<file path="src/rtl/mem_arbiter.sv">
// mem_arbiter: shares a single-port RAM between a CPU and an IO requester.
// Round-robin arbitration with a bounded hold under contention, registered grant
// decode, and a one-cycle registered read return per requester.
module mem_arbiter #(
    parameter int unsigned AW       = 8,
    parameter int unsigned DW       = 16,
    parameter int unsigned MAX_HOLD = 4
) (
    input  logic          clk,
    input  logic          rst,
    input  logic          cpu_req,
    input  logic          cpu_we,
    input  logic [AW-1:0] cpu_addr,
    input  logic [DW-1:0] cpu_wdata,
    output logic          cpu_gnt,
    output logic          cpu_rvalid,
    output logic [DW-1:0] cpu_rdata,
    input  logic          io_req,
    input  logic          io_we,
    input  logic [AW-1:0] io_addr,
    input  logic [DW-1:0] io_wdata,
    output logic          io_gnt,
    output logic          io_rvalid,
    output logic [DW-1:0] io_rdata,
    output logic          ram_we,
    output logic [AW-1:0] ram_addr,
    output logic [DW-1:0] ram_d,
    input  logic [DW-1:0] ram_q
);

    localparam int unsigned HW = $clog2(MAX_HOLD) + 1;
    localparam logic [HW-1:0] HOLD_LAST = HW'(MAX_HOLD - 1);

    localparam logic [1:0] IDLE    = 2'd0;
    localparam logic [1:0] OWN_CPU = 2'd1;
    localparam logic [1:0] OWN_IO  = 2'd2;

    logic [1:0]    state_q, state_d;
    logic [HW-1:0] hold_q, hold_d;
    logic          last_io_q, last_io_d;  // 1: IO was the last owner to transfer
    logic [AW-1:0] addr_q;
    logic [DW-1:0] d_q;
    logic          cpu_xfer, io_xfer;

    assign cpu_gnt  = (state_q == OWN_CPU);
    assign io_gnt   = (state_q == OWN_IO);
    assign cpu_xfer = cpu_gnt & cpu_req;
    assign io_xfer  = io_gnt & io_req;

    // RAM port mux: driven by the owner only in a transfer cycle, otherwise holds.
    always_comb begin
        ram_we   = 1'b0;
        ram_addr = addr_q;
        ram_d    = d_q;
        if (cpu_xfer) begin
            ram_we   = cpu_we;
            ram_addr = cpu_addr;
            ram_d    = cpu_wdata;
        end else if (io_xfer) begin
            ram_we   = io_we;
            ram_addr = io_addr;
            ram_d    = io_wdata;
        end
    end

    // Arbitration next-state: ownership, hold counter and last owner.
    always_comb begin
        state_d   = state_q;
        hold_d    = hold_q;
        last_io_d = last_io_q;
        if (cpu_xfer) last_io_d = 1'b0;
        if (io_xfer)  last_io_d = 1'b1;
        case (state_q)
            OWN_CPU: begin
                if (!cpu_req) begin
                    state_d = io_req ? OWN_IO : IDLE;
                    hold_d  = '0;
                end else if (!io_req) begin
                    hold_d = '0;
                end else if (hold_q == HOLD_LAST) begin
                    state_d = OWN_IO;
                    hold_d  = '0;
                end else begin
                    hold_d = hold_q + HW'(1);
                end
            end
            OWN_IO: begin
                if (!io_req) begin
                    state_d = cpu_req ? OWN_CPU : IDLE;
                    hold_d  = '0;
                end else if (!cpu_req) begin
                    hold_d = '0;
                end else if (hold_q == HOLD_LAST) begin
                    state_d = OWN_CPU;
                    hold_d  = '0;
                end else begin
                    hold_d = hold_q + HW'(1);
                end
            end
            default: begin
                hold_d = '0;
                if (cpu_req && io_req) state_d = last_io_q ? OWN_CPU : OWN_IO;
                else if (cpu_req)      state_d = OWN_CPU;
                else if (io_req)       state_d = OWN_IO;
                else                   state_d = IDLE;
            end
        endcase
    end

    // Arbitration state registers.
    always_ff @(posedge clk or negedge rst) begin
        if (!rst) begin
            state_q   <= IDLE;
            hold_q    <= '0;
            last_io_q <= 1'b1;
        end else begin
            state_q   <= state_d;
            hold_q    <= hold_d;
            last_io_q <= last_io_d;
        end
    end

    // Hold the last driven RAM address/data between transfers.
    always_ff @(posedge clk or negedge rst) begin
        if (!rst) begin
            addr_q <= '0;
            d_q    <= '0;
        end else if (cpu_xfer || io_xfer) begin
            addr_q <= ram_addr;
            d_q    <= ram_d;
        end
    end

    // Read return: capture ram_q on a granted read, pulse rvalid for one cycle.
    always_ff @(posedge clk or negedge rst) begin
        if (!rst) begin
            cpu_rvalid <= 1'b0;
            cpu_rdata  <= '0;
            io_rvalid  <= 1'b0;
            io_rdata   <= '0;
        end else begin
            cpu_rvalid <= cpu_xfer & ~cpu_we;
            io_rvalid  <= io_xfer & ~io_we;
            if (cpu_xfer && !cpu_we) cpu_rdata <= ram_q;
            if (io_xfer && !io_we)   io_rdata  <= ram_q;
        end
    end

endmodule
</file>
<file path="config.mk">
export PLATFORM = asap7
export DESIGN_NAME = mem_arbiter
export DESIGN_NICKNAME = d
export VERILOG_FILES = /design/src/rtl/mem_arbiter.sv
export SDC_FILE = /design/constraint.sdc
export NUM_CORES = 1
export LEC_CHECK = 0
export BUFFER_PORTS_ARGS = -buffer_cell BUFx2_ASAP7_75t_R
export CAP_MARGIN = 20
export CORE_MARGIN = 1
export CORE_UTILIZATION = 25
export CORNER = BC
export DETAILED_ROUTE_END_ITERATION = 8
export HOLD_SLACK_MARGIN = 8.0
export PLACE_DENSITY = 0.57
export SYNTH_ARGS = -nofsm -noshare
export SYNTH_HDL_FRONTEND = slang
export SYNTH_SLANG_ARGS = --single-unit
</file>
<file path="constraint.sdc">
# times in ps, capacitances in fF
create_clock -name clk -period 471 [get_ports clk]
set_clock_uncertainty 20 [all_clocks]
set_input_delay 23.55 -clock clk [delete_from_list [all_inputs] [get_ports clk]]
set_output_delay 23.55 -clock clk [all_outputs]
set_load 5 [all_outputs]
</file>
<file path="asap7_excerpts/config.mk">
# From asap7/config.mk (excerpt)
# A value set with ?= is a default, which the design's own settings replace.
export DONT_USE_CELLS          = *x1p*_ASAP7* *xp*_ASAP7*
export DONT_USE_CELLS          += SDF* ICG*
export PLACE_DENSITY ?= 0.60
export MIN_ROUTING_LAYER       ?= M2
export MIN_CLK_ROUTING_LAYER   ?= M4
export MAX_ROUTING_LAYER       ?= M7
</file>
<file path="asap7_excerpts/tech.lef">
# From asap7/lef/asap7_tech_1x_201209.lef (excerpt)
LAYER M2
  TYPE ROUTING ;
  DIRECTION HORIZONTAL ;
  WIDTH 0.018 ;
  PITCH 0.045 0.036 ;
END M2
LAYER M3
  TYPE ROUTING ;
  DIRECTION VERTICAL ;
  PITCH 0.036 ;
  WIDTH 0.018 ;
END M3
LAYER M4
  TYPE ROUTING ;
  DIRECTION HORIZONTAL ;
  PITCH 0.048 ;
  WIDTH 0.024 ;
END M4
LAYER M5
  TYPE ROUTING ;
  DIRECTION VERTICAL ;
  PITCH 0.048 ;
  WIDTH 0.024 ;
END M5
LAYER M6
  TYPE ROUTING ;
  DIRECTION HORIZONTAL ;
  PITCH 0.064 ;
  WIDTH 0.032 ;
END M6
LAYER M7
  TYPE ROUTING ;
  DIRECTION VERTICAL ;
  PITCH 0.064 ;
  WIDTH 0.032 ;
  TYPE ROUTING ;
  DIRECTION VERTICAL ;
END M7
# From asap7/lef/asap7sc7p5t_28_R_1x_220121a.lef (excerpt)
SITE asap7sc7p5t
  CLASS CORE ;
  SIZE 0.054 BY 0.270 ;
END asap7sc7p5t
</file>
<file path="asap7_excerpts/setRC.tcl">
# From asap7/setRC.tcl (excerpt)
# Resistance in kohm and capacitance in fF, per um of wire. Final timing uses extracted values instead.
set_layer_rc -layer M2 -resistance 4.62311E-02 -capacitance 1.84542E-01
set_layer_rc -layer M3 -resistance 3.63251E-02 -capacitance 1.53955E-01
set_layer_rc -layer M4 -resistance 2.03083E-02 -capacitance 1.89434E-01
set_layer_rc -layer M5 -resistance 1.93005E-02 -capacitance 1.71593E-01
set_layer_rc -layer M6 -resistance 1.18619E-02 -capacitance 1.76146E-01
set_layer_rc -layer M7 -resistance 1.25311E-02 -capacitance 1.47030E-01
set_wire_rc -signal -resistance 3.23151E-02 -capacitance 1.73323E-01
set_wire_rc -clock -resistance 5.13971E-02 -capacitance 1.44549E-01
</file>
<file path="asap7_excerpts/cells.lib">
/* An excerpt, not the whole library; the values are those that the flow read. It holds, for a
   selection of cell families, the type with the most total area after synthesis of the first run.
   It also covers part of the worst setup path after synthesis of the first run. Some of that path's
   arcs have their delay table, with only the index points near the path's slews and loads. Units
   and nominal conditions, the same in each file, are given once. Everything else is left out. */
/* asap7/lib/NLDM/asap7sc7p5t_AO_RVT_FF_nldm_211120.lib.gz */
library (asap7sc7p5t_AO_RVT_FF_nldm_211120) {
  delay_model : table_lookup;
  capacitive_load_unit (1,ff);
  leakage_power_unit : "1pW";
  time_unit : "1ps";
  voltage_unit : "1V";
  nom_temperature : 0;
  nom_voltage : 0.77;
  operating_conditions (PVT_0P77V_0C) {
    process : 1;
    temperature : 0;
    voltage : 0.77;
  }
  lu_table_template (delay_template_7x7_x1) {
    variable_1 : input_net_transition;
    variable_2 : total_output_net_capacitance;
  }
  cell (AO21x1_ASAP7_75t_R) {
    area : 0.08748;
    leakage_power () {
      value : 82.0151;
    }
    pin (Y) {
      direction : output;
      function : "(A1 * A2) + (B)";
      timing () {
        related_pin : "A2";
        timing_sense : positive_unate;
        timing_type : combinational;
        cell_fall (delay_template_7x7_x1) {
          index_1 ("5, 10");
          index_2 ("2.88, 5.76");
          values ( \
            "19.4653, 26.3651", \
            "20.8193, 27.7271" \
          );
        }
      }
    }
    pin (A1) {
      direction : input;
      capacitance : 0.620008;
      rise_capacitance : 0.620008;
      fall_capacitance : 0.611597;
    }
    pin (A2) {
      direction : input;
      capacitance : 0.634173;
      rise_capacitance : 0.634173;
      fall_capacitance : 0.634001;
    }
    pin (B) {
      direction : input;
      capacitance : 0.634463;
      rise_capacitance : 0.626818;
      fall_capacitance : 0.634463;
    }
  }
}
/* asap7/lib/NLDM/asap7sc7p5t_INVBUF_RVT_FF_nldm_220122.lib.gz */
library (asap7sc7p5t_INVBUF_RVT_FF_nldm_211120) {
  lu_table_template (delay_template_7x7_x1) {
    variable_1 : input_net_transition;
    variable_2 : total_output_net_capacitance;
  }
  cell (BUFx2_ASAP7_75t_R) {
    area : 0.0729;
    leakage_power () {
      value : 86.9786;
    }
    pin (Y) {
      direction : output;
      function : "A";
    }
    pin (A) {
      direction : input;
      capacitance : 0.577042;
      rise_capacitance : 0.577042;
      fall_capacitance : 0.576706;
    }
  }
  cell (BUFx3_ASAP7_75t_R) {
    area : 0.08748;
    pin (Y) {
      direction : output;
      function : "A";
      timing () {
        related_pin : "A";
        timing_sense : positive_unate;
        timing_type : combinational;
        cell_fall (delay_template_7x7_x1) {
          index_1 ("10, 20, 40");
          index_2 ("5.76, 11.52, 23.04");
          values ( \
            "18.1104, 22.91, 31.9999", \
            "21.196, 26.0084, 35.091", \
            "26.0286, 30.9357, 40.0614" \
          );
        }
      }
    }
    pin (A) {
      direction : input;
      capacitance : 0.693513;
      rise_capacitance : 0.693366;
      fall_capacitance : 0.693513;
    }
  }
  cell (INVx1_ASAP7_75t_R) {
    area : 0.04374;
    leakage_power () {
      value : 32.6162;
    }
    pin (Y) {
      direction : output;
      function : "!A";
    }
    pin (A) {
      direction : input;
      capacitance : 0.683716;
      rise_capacitance : 0.683678;
      fall_capacitance : 0.683716;
    }
  }
}
/* asap7/lib/NLDM/asap7sc7p5t_SIMPLE_RVT_FF_nldm_211120.lib.gz */
library (asap7sc7p5t_SIMPLE_RVT_FF_nldm_250407) {
  lu_table_template (delay_template_7x7) {
    variable_1 : input_net_transition;
    variable_2 : total_output_net_capacitance;
  }
  cell (AND2x2_ASAP7_75t_R) {
    area : 0.08748;
    cell_leakage_power : 91.3895;
    leakage_power () {
      value : 91.3895;
    }
    pin (Y) {
      direction : output;
      function : "(A * B)";
    }
    pin (A) {
      direction : input;
      capacitance : 0.565527;
      rise_capacitance : 0.565527;
      fall_capacitance : 0.554236;
    }
    pin (B) {
      direction : input;
      capacitance : 0.577011;
      rise_capacitance : 0.576139;
      fall_capacitance : 0.577011;
    }
  }
  cell (AND3x1_ASAP7_75t_R) {
    area : 0.08748;
    pin (Y) {
      direction : output;
      function : "(A * B * C)";
      timing () {
        related_pin : "B";
        timing_sense : positive_unate;
        timing_type : combinational;
        cell_rise (delay_template_7x7) {
          index_1 ("10, 20");
          index_2 ("1.44, 2.88");
          values ( \
            "20.3156, 24.7689", \
            "22.1907, 26.653" \
          );
        }
      }
    }
    pin (A) {
      direction : input;
      capacitance : 0.653322;
      rise_capacitance : 0.652422;
      fall_capacitance : 0.653322;
    }
    pin (B) {
      direction : input;
      capacitance : 0.612447;
      rise_capacitance : 0.612447;
      fall_capacitance : 0.601276;
    }
    pin (C) {
      direction : input;
      capacitance : 0.645417;
      rise_capacitance : 0.645417;
      fall_capacitance : 0.633478;
    }
  }
}
/* asap7/lib/NLDM/asap7sc7p5t_SEQ_RVT_FF_nldm_220123.lib */
library (asap7sc7p5t_SEQ_RVT_FF_nldm_220123) {
  lu_table_template (delay_template_7x7) {
    variable_1 : input_net_transition;
    variable_2 : total_output_net_capacitance;
  }
  cell (DFFASRHQNx1_ASAP7_75t_R) {
    area : 0.37908;
    leakage_power () {
      value : 190.671;
    }
    pin (QN) {
      direction : output;
      function : "IQN";
      timing () {
        related_pin : "CLK";
        timing_sense : non_unate;
        timing_type : rising_edge;
        cell_fall (delay_template_7x7) {
          index_1 ("5, 10");
          index_2 ("2.88, 5.76");
          values ( \
            "46.7566, 56.3899", \
            "48.2945, 57.9249" \
          );
        }
      }
    }
    pin (CLK) {
      direction : input;
      capacitance : 0.503152;
      rise_capacitance : 0.503152;
      fall_capacitance : 0.502958;
    }
    pin (D) {
      direction : input;
      capacitance : 0.623429;
      rise_capacitance : 0.623429;
      fall_capacitance : 0.620511;
    }
    pin (RESETN) {
      direction : input;
      capacitance : 0.802909;
      rise_capacitance : 0.802909;
      fall_capacitance : 0.800303;
    }
    pin (SETN) {
      direction : input;
      capacitance : 1.16446;
      rise_capacitance : 1.16211;
      fall_capacitance : 1.16446;
    }
    ff (IQN,IQNN) {
      clear : "!SETN";
      clocked_on : "CLK";
      next_state : "!D";
      preset : "!RESETN";
    }
  }
}
</file>
Use of the excerpt's cells after synthesis of the first run
{ "synth_cell_usage": {"columns": ["cell_type", "n", "total_area_um2"], "rows": [
  ["DFFASRHQNx1", 64, 24.261],
  ["AO21x1", 71, 6.211],
  ["AND2x2", 32, 2.799],
  ["INVx1", 61, 2.668],
  ["BUFx2", 8, 0.583],
  ["BUFx3", 2, 0.175],
  ["AND3x1", 1, 0.087],
  ["other types (17)", 67, 7.407],
  ["all cells", 306, 44.192]
]} }

Cell delays on the worst setup path before layout of the first run
No wires, ideal clock.
{ "synth_path_start": {"path_kind": "register to output", "launch_clk_at_ps": 0.0} }
{ "synth_path_arcs": {"columns": ["cell_type", "pins", "edges", "input_slew_ps", "load_cap_fF", "cell_delay_ps"], "rows": [
  ["DFFASRHQNx1", "CLK->QN", "rise->fall", 0.0, 4.60, 51.0],
  ["INVx2", "A->Y", "fall->rise", 35.0, 1.79, 11.2],
  ["AND3x1", "B->Y", "rise->rise", 13.4, 2.13, 23.1],
  ["NOR2x1", "A->Y", "rise->fall", 17.7, 1.85, 13.5],
  ["BUFx3", "A->Y", "fall->fall", 15.6, 7.73, 21.5],
  ["BUFx6f", "A->Y", "fall->fall", 16.0, 6.34, 17.1],
  ["AO21x1", "A2->Y", "fall->fall", 9.0, 5.00, 25.6]
]} }
{ "synth_capture": {"arrival_ps": 163.0, "required_time_ps": 427.5, "slack_ps": 264.5} }

==> metrics.txt, run 1 <==
M3 WL 578 um; Critical Path Sink Type primary output; num rows 48; Skew-Pair Late Insertion Delay 45 ps; Max Slew Vio Count 0; fmax 3.033 GHz; status finished clean; total number of yosys warnings 1; Leak Pwr 34.49 nW; via count 4295; die width 15.30 um; CTS Buffer Depth 2; Avg Cell Area, Syn 0.1444 um^2; post-detail-place hpwl 795.9 um; number of global-route vias before repair 3991; HP Class primary input to flop; commonest non-fill, non-tap cell in the layout BUFx2; GRT Overall Usage 0.06123; area of the core 171.5 um^2; Post-CTS Setup Bufs 0; Post-DRT Antenna Nets 0; fill count 825; ratio of cells with drive above 1 in the final layout 0.5629; fin nets 751; n_diodes 0; design area 72.90 um^2; Wirelength per Cell 1.587 um; GP Congestion 0.5284; P_sw 0.3418 mW; global route overflow 0; Via density 5.506; headroom to the max-slew limit 0.4629; post-route setup TNS 0 ps; Pwr Density 12720 nW/um^2; first-pass GRT wire length 1.823 mm; drt first-iter violations 99; peak supply drop 2.167 mV; worst reg2reg path depth 5; hold_ws 9.396 ps; Top Metal Used M5; root buf cell BUFx4; Worst R2R Setup Slack 182 ps; crit-path max FO 36; reg2reg start state_q[0]$_DFFE_PN0P_; placed cell areas 57.82 um^2; Setup crit start kind flop; Post-Synthesis Cells 306; DRC Markers 0; Starting Density 0.2577; Critical Path RT 427 ps; final core utilization 0.4252; DP Worst Slack 192.6 ps; number of port buffers 130; Synth Register Bits 64; Worst-path clk slew 15 ps; Tightest Pin Transition 171.9 ps; Reg area 24.26 um^2; fin crit share 0.7000; part of the power in registers 0.316; maxcap violations 0; synth unique cells 24; area of the multi-input gates 15.27 um^2; htree depth 3; Die Y 15.30 um; final setup fails 0; sequential cell area fraction in the yosys report 0.5490; Synth-to-Final Area Change 64.96%; minimum clock period 329.7 ps; terminus of the critical flop-to-flop path d_q[5]$_DFFE_PN0P_; WL final 1.238 mm; M2 wire length 449 um; fin worst setup slack 141.3 ps; RSZ-0062 raised after global routing false; proportion of power drawn by the clock network 0.159; combinational share of power 0.525; CTS Buf Count 9; M4 wire len 146 um; # clock sinks 64; Hold Fails Final Rpt 0; Cell Area, Synth 44.19 um^2; crit path DAT 286 ps; die footprint 233.9 um^2; CP Capture Point ram_addr[2]; largest net degree at the start of global routing 37; DRT Pass-1 Iters 4; switching portion of total power 0.3686; class of the most critical setup path flop to primary output; worst setup path startpoint state_q[1]$_DFFE_PN0P_; internal power 0.5854 mW; CTS tree done; I/O pin count 131; most frequent cells in the layout 317 x BUFx2, 71 x AO21x1, 64 x DFFASRHQNx1, 64 x TIEHIx1, 61 x INVx1
==> kinds of logic (layout without fill, tap and decap cells) <==
logic type / count (synthesis) / in the layout / share of synthesized area
AO/OA/AOI/OAI: 110 / 110 / 0.2418
XOR/XNOR: 2 / 2 / 0.007258
buffers and inverters: 83 / 398 / 0.1046
flip-flops: 64 / 64 / 0.5490
other: 1 / 64 / 0.0009898
AND/OR/NAND/NOR: 46 / 46 / 0.09634
==> cell usage after synthesis <==
cell         count  area (um^2)
INVx2            4       0.2333
INVx3            2       0.1458
AO21x1          71        6.211
BUFx3            2       0.1750
XOR2x2           2       0.3208
BUFx2            8       0.5832
AO221x1          2       0.2916
DFFASRHQNx1     64        24.26
NOR2x1           3       0.2624
AO32x1          27        3.149
AND4x1           4       0.4082
AO21x2           7       0.7144
BUFx6f           4       0.5832
INVx1           61        2.668
NAND2x1          1      0.08748
OR4x2            2       0.2333
AND2x2          32        2.799
AND3x4           1       0.2041
OA21x2           2       0.2041
OR2x2            2       0.1750
BUFx4f           2       0.2333
OAI21x1          1       0.1166
TIEHIx1          1      0.04374
AND3x1           1      0.08748
==> metal layers <==
| layer | vias up | global-route usage |
|---|---|---|
| M1 | 1703 | - |
| M2 | 2257 | 0.1244 |
| M3 | 275 | 0.1196 |
| M4 | 60 | 0.02925 |
| M5 | 0 | 0.02829 |
| M6 | 0 | 0 |
| M7 | - | 0 |
==> layout make-up <==
type | count | share of cell area
flip-flops and latches | 64 | 0.3328
repair buffers | 317 | 0.3174
multi-input cells | 158 | 0.2094
inverters | 67 | 0.04180
well taps | 96 | 0.03840
tie cells | 64 | 0.03840
clock buffers | 14 | 0.02180
==> power by group through the flow <==
stage,Combinational (mW),Sequential (mW),Clock [mW]
final,0.487,0.293,0.147
after global routing,0.507,0.296,0.157
after CTS,0.458,0.293,0.150
after detailed placement,0.410,0.298,0
after global placement,0.409,0.297,0
after floorplan,0.307,0.295,0
==> flip-flops by register name, summed over array words and instances (netlist names) <==
name	cells
state_q	2
last_io_q	1
addr_q	8
cpu_rdata	16
hold_q	3
d_q	16
io_rvalid	1
io_rdata	16
cpu_rvalid	1
==> metrics by stage <==
| step | cells | power (mW) |
|---|---|---|
| final | 780 | 0.9272 |
| after global routing | 780 | 0.9599 |
| after CTS | 715 | 0.9013 |
| after detailed placement | 581 | 0.7080 |
| after global placement | 581 | 0.7058 |
| after floorplan | 369 | 0.6016 |
==> what timing repair did <==
item,4_1_cts,5_1_grt
endpoints found under the hold margin,92,17
gates resized for setup,0,0
endpoints found under the setup margin,0,0
hold buffers,120,65
==> worst min path at each step <==
| stage | from | end | slack [ps] | cells past startpoint |
|---|---|---|---|---|
| after floorplan | rst | last_io_q$_DFFE_PN1P_ | -22 | 0 |
| after global placement | ram_q[13] | cpu_rdata[13]$_DFFE_PN0P_ | 19 | 2 |
| after detailed placement | ram_q[10] | cpu_rdata[10]$_DFFE_PN0P_ | 20 | 2 |
| after CTS | io_wdata[11] | d_q[11]$_DFFE_PN0P_ | -18 | 3 |
| after global routing | cpu_addr[1] | addr_q[1]$_DFFE_PN0P_ | 9 | 5 |
| final | cpu_we | cpu_rvalid$_DFF_PN0_ | 9 | 3 |
==> critical path, stage by stage, from the launching register on <==
cell and delay, ps:
DFFASRHQNx1 55, INVx2 13, AND3x4 32, NOR2x1 73, AO21x1 34, BUFx2 20
Note: power is estimated with default switching activity, not from simulation.
==> run 2: changes to the inputs <==
Clock period 471 ps to 320 ps, I/O delays scaled along.
==> run 2 against run 1 <==
Clock power grew 52%. Worst setup slack lost 110 ps. Hold slack gained 1.1 ps. Sequential share of layout area shrank 1.0 points. Highest routed layer unchanged. Combinational power grew 49%. Sequential cell count is the same. Critical endpoint is now ram_addr[6]. Wire length grew 1.5%.
==> metrics.txt, run 2 (same netlist as run 1, synthesis figures left out) <==
GP Congestion 0.5232 (was 0.5284); area of the multi-input gates 15.27 um^2 (unchanged); crit path DAT 248 ps (was 286 ps); Hold Fails Final Rpt 0 (unchanged); Regs by FF count cpu_rdata x16, d_q x16, io_rdata x16 (unchanged); DRC Markers 0 (unchanged); WL final 1.256 mm (was 1.238 mm); Post-DRT Antenna Nets 0 (unchanged); headroom to the max-slew limit 0.6555 (was 0.4629); n_diodes 0 (unchanged); maxcap violations 0 (unchanged); Pwr Density 18350 nW/um^2 (was 12720 nW/um^2); ratio of cells with drive above 1 in the final layout 0.5818 (was 0.5629); fin nets 780 (was 751); HP Class primary input to async pin (was primary input to flop); RSZ-0062 raised after global routing false (unchanged); die footprint 233.9 um^2 (unchanged); minimum clock period 284.2 ps; post-detail-place hpwl 779 um (was 795.9 um); Tightest Pin Transition 110.2 ps (was 171.9 ps); # clock sinks 64 (unchanged); I/O pin count 131 (unchanged); die width 15.30 um (unchanged); placed insts 581 (unchanged); Leak Pwr 35.93 nW (was 34.49 nW); global route overflow 0 (unchanged); Skew-Pair Late Insertion Delay 46 ps (was 45 ps); post-route setup TNS 0 ps (unchanged); Post-CTS Setup Bufs 0 (unchanged); commonest non-fill, non-tap cell in the layout BUFx2 (unchanged); GRT Overall Usage 0.06027 (was 0.06123); num rows 48 (unchanged); fill count 854 (was 825); htree depth 3 (unchanged); largest net degree at the start of global routing 49 (was 37); Wirelength per Cell 1.549 um (was 1.587 um); number of port buffers 130 (unchanged); Critical Path Sink Type primary output (unchanged); DP Worst Slack 94.92 ps (was 192.6 ps); Die Y 15.30 um (unchanged); CTS Buffer Depth 2 (unchanged); fin cells 811 (was 780); Reg area 24.26 um^2 (unchanged); Setup crit start kind flop (unchanged); first-pass GRT wire length 1.801 mm (was 1.823 mm); most frequent cells in the layout 347 x BUFx2, 71 x AO21x1, 64 x DFFASRHQNx1, 64 x TIEHIx1, 61 x INVx1 (was 317 x BUFx2, 71 x AO21x1, 64 x DFFASRHQNx1, 64 x TIEHIx1, 61 x INVx1); CTS tree done (unchanged); Worst-path clk slew 16 ps (was 15 ps); root buf cell BUFx4 (unchanged); class of the most critical setup path flop to primary output (unchanged); crit-path max FO 48 (was 36); fmax 3.519 GHz; drt first-iter violations 89 (was 99); fin crit share 0.8881; area of the core 171.5 um^2 (unchanged); final setup fails 0 (unchanged); DRT Pass-1 Iters 4 (unchanged); number of global-route vias before repair 3921 (was 3991); fin worst setup slack 35.81 ps (was 141.3 ps); via count 4438 (was 4295); Synth-to-Final Area Change 70.11% (was 64.96%); Critical Path RT 284 ps (was 427 ps); status finished clean (unchanged); peak supply drop 2.937 mV (was 2.167 mV); Starting Density 0.2577 (unchanged); overall power 1.379 mW (was 0.9272 mW); CTS Buf Count 9 (unchanged); Via density 5.472 (was 5.506); Max Slew Vio Count 0 (unchanged); worst reg2reg path depth 5 (unchanged)
==> run 2: path summary, 6_finish.rpt <==
check	from	end	slack, ps
max	state_q[1]$_DFFE_PN0P_	ram_addr[6]	36
min	rst	cpu_rdata[8]$_DFFE_PN0P_	11
max reg2reg	state_q[1]$_DFFE_PN0P_	cpu_rdata[4]$_DFFE_PN0P_	92
min reg2reg	last_io_q$_DFFE_PN1P_	last_io_q$_DFFE_PN1P_	22
max in group asynchronous	rst	last_io_q$_DFFE_PN1P_	218
min in group clk	ram_q[15]	cpu_rdata[15]$_DFFE_PN0P_	11
==> run 2: power by group <==
part,internal [mW],total (mW),switching (mW)
registers,0.399,0.431,0.0317
clock network,0.117,0.223,0.107
logic,0.352,0.725,0.374
total,0.867,1.38,0.512
==> run 2: layout make-up <==
type,instances,share of cell area
Timing Repair Buffer,346,0.3367
Tie cell,64,0.03724
Sequential cell,64,0.3227
Clock buffer,14,0.02056
Clock inverter,2,0.001939
Inverter,67,0.04054
Tap cell,96,0.03724
Multi-Input combinational cell,158,0.2031
==> run 2: through the flow <==
stage	util	cell area, um^2	hold WS [ps]
after floorplan	-	46.95	-29.79
after global placement	0.3376	57.88	11.83
after detailed placement	0.3376	57.88	12.20
after CTS	0.3997	68.54	-25.39
after global routing	0.4384	75.17	8.156
final	0.4384	75.17	10.52
==> run 2: routing by layer <==
layer | vias up | GRT usage | routed length (um)
M1 | 1763 | - | -
M2 | 2322 | 0.1278 | 479
M3 | 294 | 0.1147 | 569
M4 | 59 | 0.02890 | 149
M5 | 0 | 0.02562 | 58
M6 | 0 | 0 | 0
M7 | - | 0 | 0
==> run 2: critical path: stages (launching register included) <==
cell and delay [ps]:
DFFASRHQNx1 55, INVx2 13, AND3x4 32, NOR2x1 14, BUFx6f 22, AO21x1 25
BUFx2 20
==> run 2: repair_timing <==
action	CTS	global route
hold buffers	123	91
hold endpoints to repair	95	27
resized for setup	0	0
==> run 3: changes to the inputs <==
Settings changed: CORE_UTILIZATION 25 to 43, PLACE_DENSITY 0.57 to 0.82.
==> run 3 against run 2 <==
Sequential power barely moved. Hold slack improved by 0.71 ps. Via count rose by 6.8%. Worst setup slack improved by 3.6 ps. Power fell by 0.68%. Maximum frequency rose by 1.3%. Clock-buffer cell count fell by 1. Non-clock buffer count rose by 6. Clock power fell by 10%. Sequential share of layout area rose by 0.21 points. Global-route usage rose by 4.2 points. Die area fell by 37%. Critical path type unchanged. Critical endpoint is now ram_d[4]. Largest cell class unchanged.
==> metrics.txt, run 3 (same netlist as run 1, synthesis figures left out) <==
status finished clean (unchanged); number of port buffers 130 (unchanged); die width 12.14 um (was 15.30 um); DRC Markers 0 (unchanged); maxcap violations 0 (unchanged); reg2reg start state_q[0]$_DFFE_PN0P_ (was state_q[1]$_DFFE_PN0P_); crit path max-delay cell type DFFASRHQNx1 (unchanged); Hold Path Sink hold_q[2]$_DFF_PN0_; combinational share of power 0.540 (was 0.526); Leak Pwr 35.92 nW (was 35.93 nW); WL final 1.423 mm (was 1.256 mm); area of the multi-input gates 15.27 um^2 (unchanged); layer with the highest usage M3 (was M2); Die Y 12.14 um (was 15.30 um); switching portion of total power 0.3844 (was 0.3713); overall power 1.370 mW (was 1.379 mW); placed insts 560 (was 581); GR Util M4 0.04354 (was 0.02890); final setup fails 0 (unchanged); proportion of power drawn by the clock network 0.146 (was 0.162); fin crit share 0.8767 (was 0.8881); largest net degree at the start of global routing 39 (was 49); die footprint 147.3 um^2 (was 233.9 um^2); Skew-Pair Late Insertion Delay 45 ps (was 46 ps); fin cells 794 (was 811); fill count 449 (was 854); hold_ws 11.23 ps (was 10.52 ps); terminus of the critical flop-to-flop path io_rdata[14]$_DFFE_PN0P_ (was cpu_rdata[4]$_DFFE_PN0P_); HP Class primary input to flop (was primary input to async pin); Wirelength per Cell 1.792 um (was 1.549 um); Post-DRT Antenna Nets 0 (unchanged); critical-path cell list INVx2, AND3x4, NOR2x1, BUFx3, AO21x1, BUFx2 (was INVx2, AND3x4, NOR2x1, BUFx6f, AO21x1, BUFx2); Critical Path RT 284 ps (about the same); Critical Path Sink Type primary output (unchanged); M2 usage 0.2057 (was 0.1278); ratio of cells with drive above 1 in the final layout 0.5847 (was 0.5818); internal power 0.8433 mW (was 0.8672 mW); n_diodes 0 (unchanged); Max Slew Vio Count 0 (unchanged); fin nets 786 (was 780); num rows 37 (was 48); M3 Track Usage GR 0.2106 (was 0.1147); global route overflow 0 (unchanged); area of the core 100.9 um^2 (was 171.5 um^2); Worst-path clk slew 24 ps (was 16 ps); Setup crit start kind flop (unchanged); Reg area 24.26 um^2 (unchanged); Hold Path Depth 4; commonest non-fill, non-tap cell in the layout BUFx2 (unchanged); peak supply drop 6.281 mV (was 2.937 mV); headroom to the max-slew limit 0.6045 (was 0.6555); Via density 5.971 (was 5.472); CTS tree done (unchanged); GP Congestion 0.5453 (was 0.5232); htree depth 3 (unchanged); Synth-to-Final Area Change 69.02% (was 70.11%); crit path DAT 245 ps (was 248 ps); # clock sinks 64 (unchanged); fmax 3.564 GHz (was 3.519 GHz); post-route setup TNS 0 ps (unchanged); Regs by FF count cpu_rdata x16, d_q x16, io_rdata x16 (unchanged); Worst R2R Setup Slack 96 ps (was 92 ps); worst reg2reg path depth 5 (unchanged); drt first-iter violations 89 (unchanged); final core utilization 0.7404 (was 0.4384); number of global-route vias before repair 4114 (was 3921); P_sw 0.5266 mW (was 0.5121 mW); Hold Fails Final Rpt 0 (unchanged); hold_sp cpu_req; post-detail-place hpwl 753.4 um (was 779 um); CP peak stage delay 57 ps (was 55 ps); post_cts resized 0 (unchanged); GRT Overall Usage 0.1024 (was 0.06027); via count 4741 (was 4438); part of the power in registers 0.314 (was 0.312); class of the most critical setup path flop to primary output (unchanged); CTS Buffer Depth 2 (unchanged); minimum clock period 280.5 ps (was 284.2 ps); Starting Density 0.4381 (was 0.2577); Tightest Pin Transition 126.6 ps (was 110.2 ps); I/O pin count 131 (unchanged); CTS Buf Count 9 (unchanged); root buf cell BUFx2 (was BUFx4); Pwr Density 18340 nW/um^2 (was 18350 nW/um^2); most frequent cells in the layout 359 x BUFx2, 71 x AO21x1, 64 x DFFASRHQNx1, 64 x TIEHIx1, 61 x INVx1 (was 347 x BUFx2, 71 x AO21x1, 64 x DFFASRHQNx1, 64 x TIEHIx1, 61 x INVx1); DRT Pass-1 Iters 4 (unchanged); RSZ-0062 raised after global routing false (unchanged); crit-path max FO 29 (was 48); first-pass GRT wire length 1.946 mm (was 1.801 mm)
## run 3: cell type report
class	instances	area share
clock buffers	13	0.01757
clock inverters	2	0.001952
inverters	67	0.04080
multi-input cells	158	0.2044
flip-flops and latches	64	0.3248
well taps	74	0.02889
tie cells	64	0.03748
repair buffers	352	0.3441
## run 3: worst max-delay path: cells and delay by family, from the launching register on
family	cells	cell delay, ps
and+or+nand+nor	2	46
DFF	1	57
buffers and inverters	3	63
AOI/OAI and AO/OA	1	22
## run 3: what timing repair did
item	in CTS	in global routing
endpoints found under the hold margin	102	32
setup buffers	0	0
hold buffers	119	100
## run 3: power by group through the flow
stage | clock network (mW) | logic, mW | registers, mW
finish | 0.200 | 0.739 | 0.430
global placement | 0 | 0.597 | 0.437
floorplan | 0 | 0.451 | 0.434
CTS | 0.199 | 0.670 | 0.430
global route | 0.211 | 0.767 | 0.435
detailed placement | 0 | 0.603 | 0.438
## run 3: worst max path at each step
stage | startpoint | cells after the start | endpoint | slack [ps]
finish | state_q[1]$_DFFE_PN0P_ | 6 | ram_d[4] | 39
global route | state_q[1]$_DFFE_PN0P_ | 6 | ram_d[0] | 28
CTS | state_q[1]$_DFFE_PN0P_ | 6 | ram_d[1] | 43
detailed placement | state_q[1]$_DFFE_PN0P_ | 6 | ram_addr[4] | 96
global placement | state_q[1]$_DFFE_PN0P_ | 6 | ram_addr[2] | 97
floorplan | state_q[0]$_DFFE_PN0P_ | 6 | ram_addr[2] | 121
## run 3: layer usage
| metal | part of all wire | routed length (um) |
|---|---|---|
| M2 | 0.29 | 418 |
| M3 | 0.53 | 749 |
| M4 | 0.13 | 187 |
| M5 | 0.048 | 68 |
| M6 | 0 | 0 |
| M7 | 0 | 0 |
## run 3: stage by stage
| stage | setup WS [ps] | cell area [um^2] |
|---|---|---|
| 6_report | 39.45 | 74.69 |
| 5_1_grt | 27.66 | 74.69 |
| 4_1_cts | 43.11 | 67.40 |
| 3_5_place_dp | 96.00 | 57.27 |
| 3_3_place_gp | 97.38 | 57.27 |
| 2_1_floorplan | 121.0 | 46.95 |
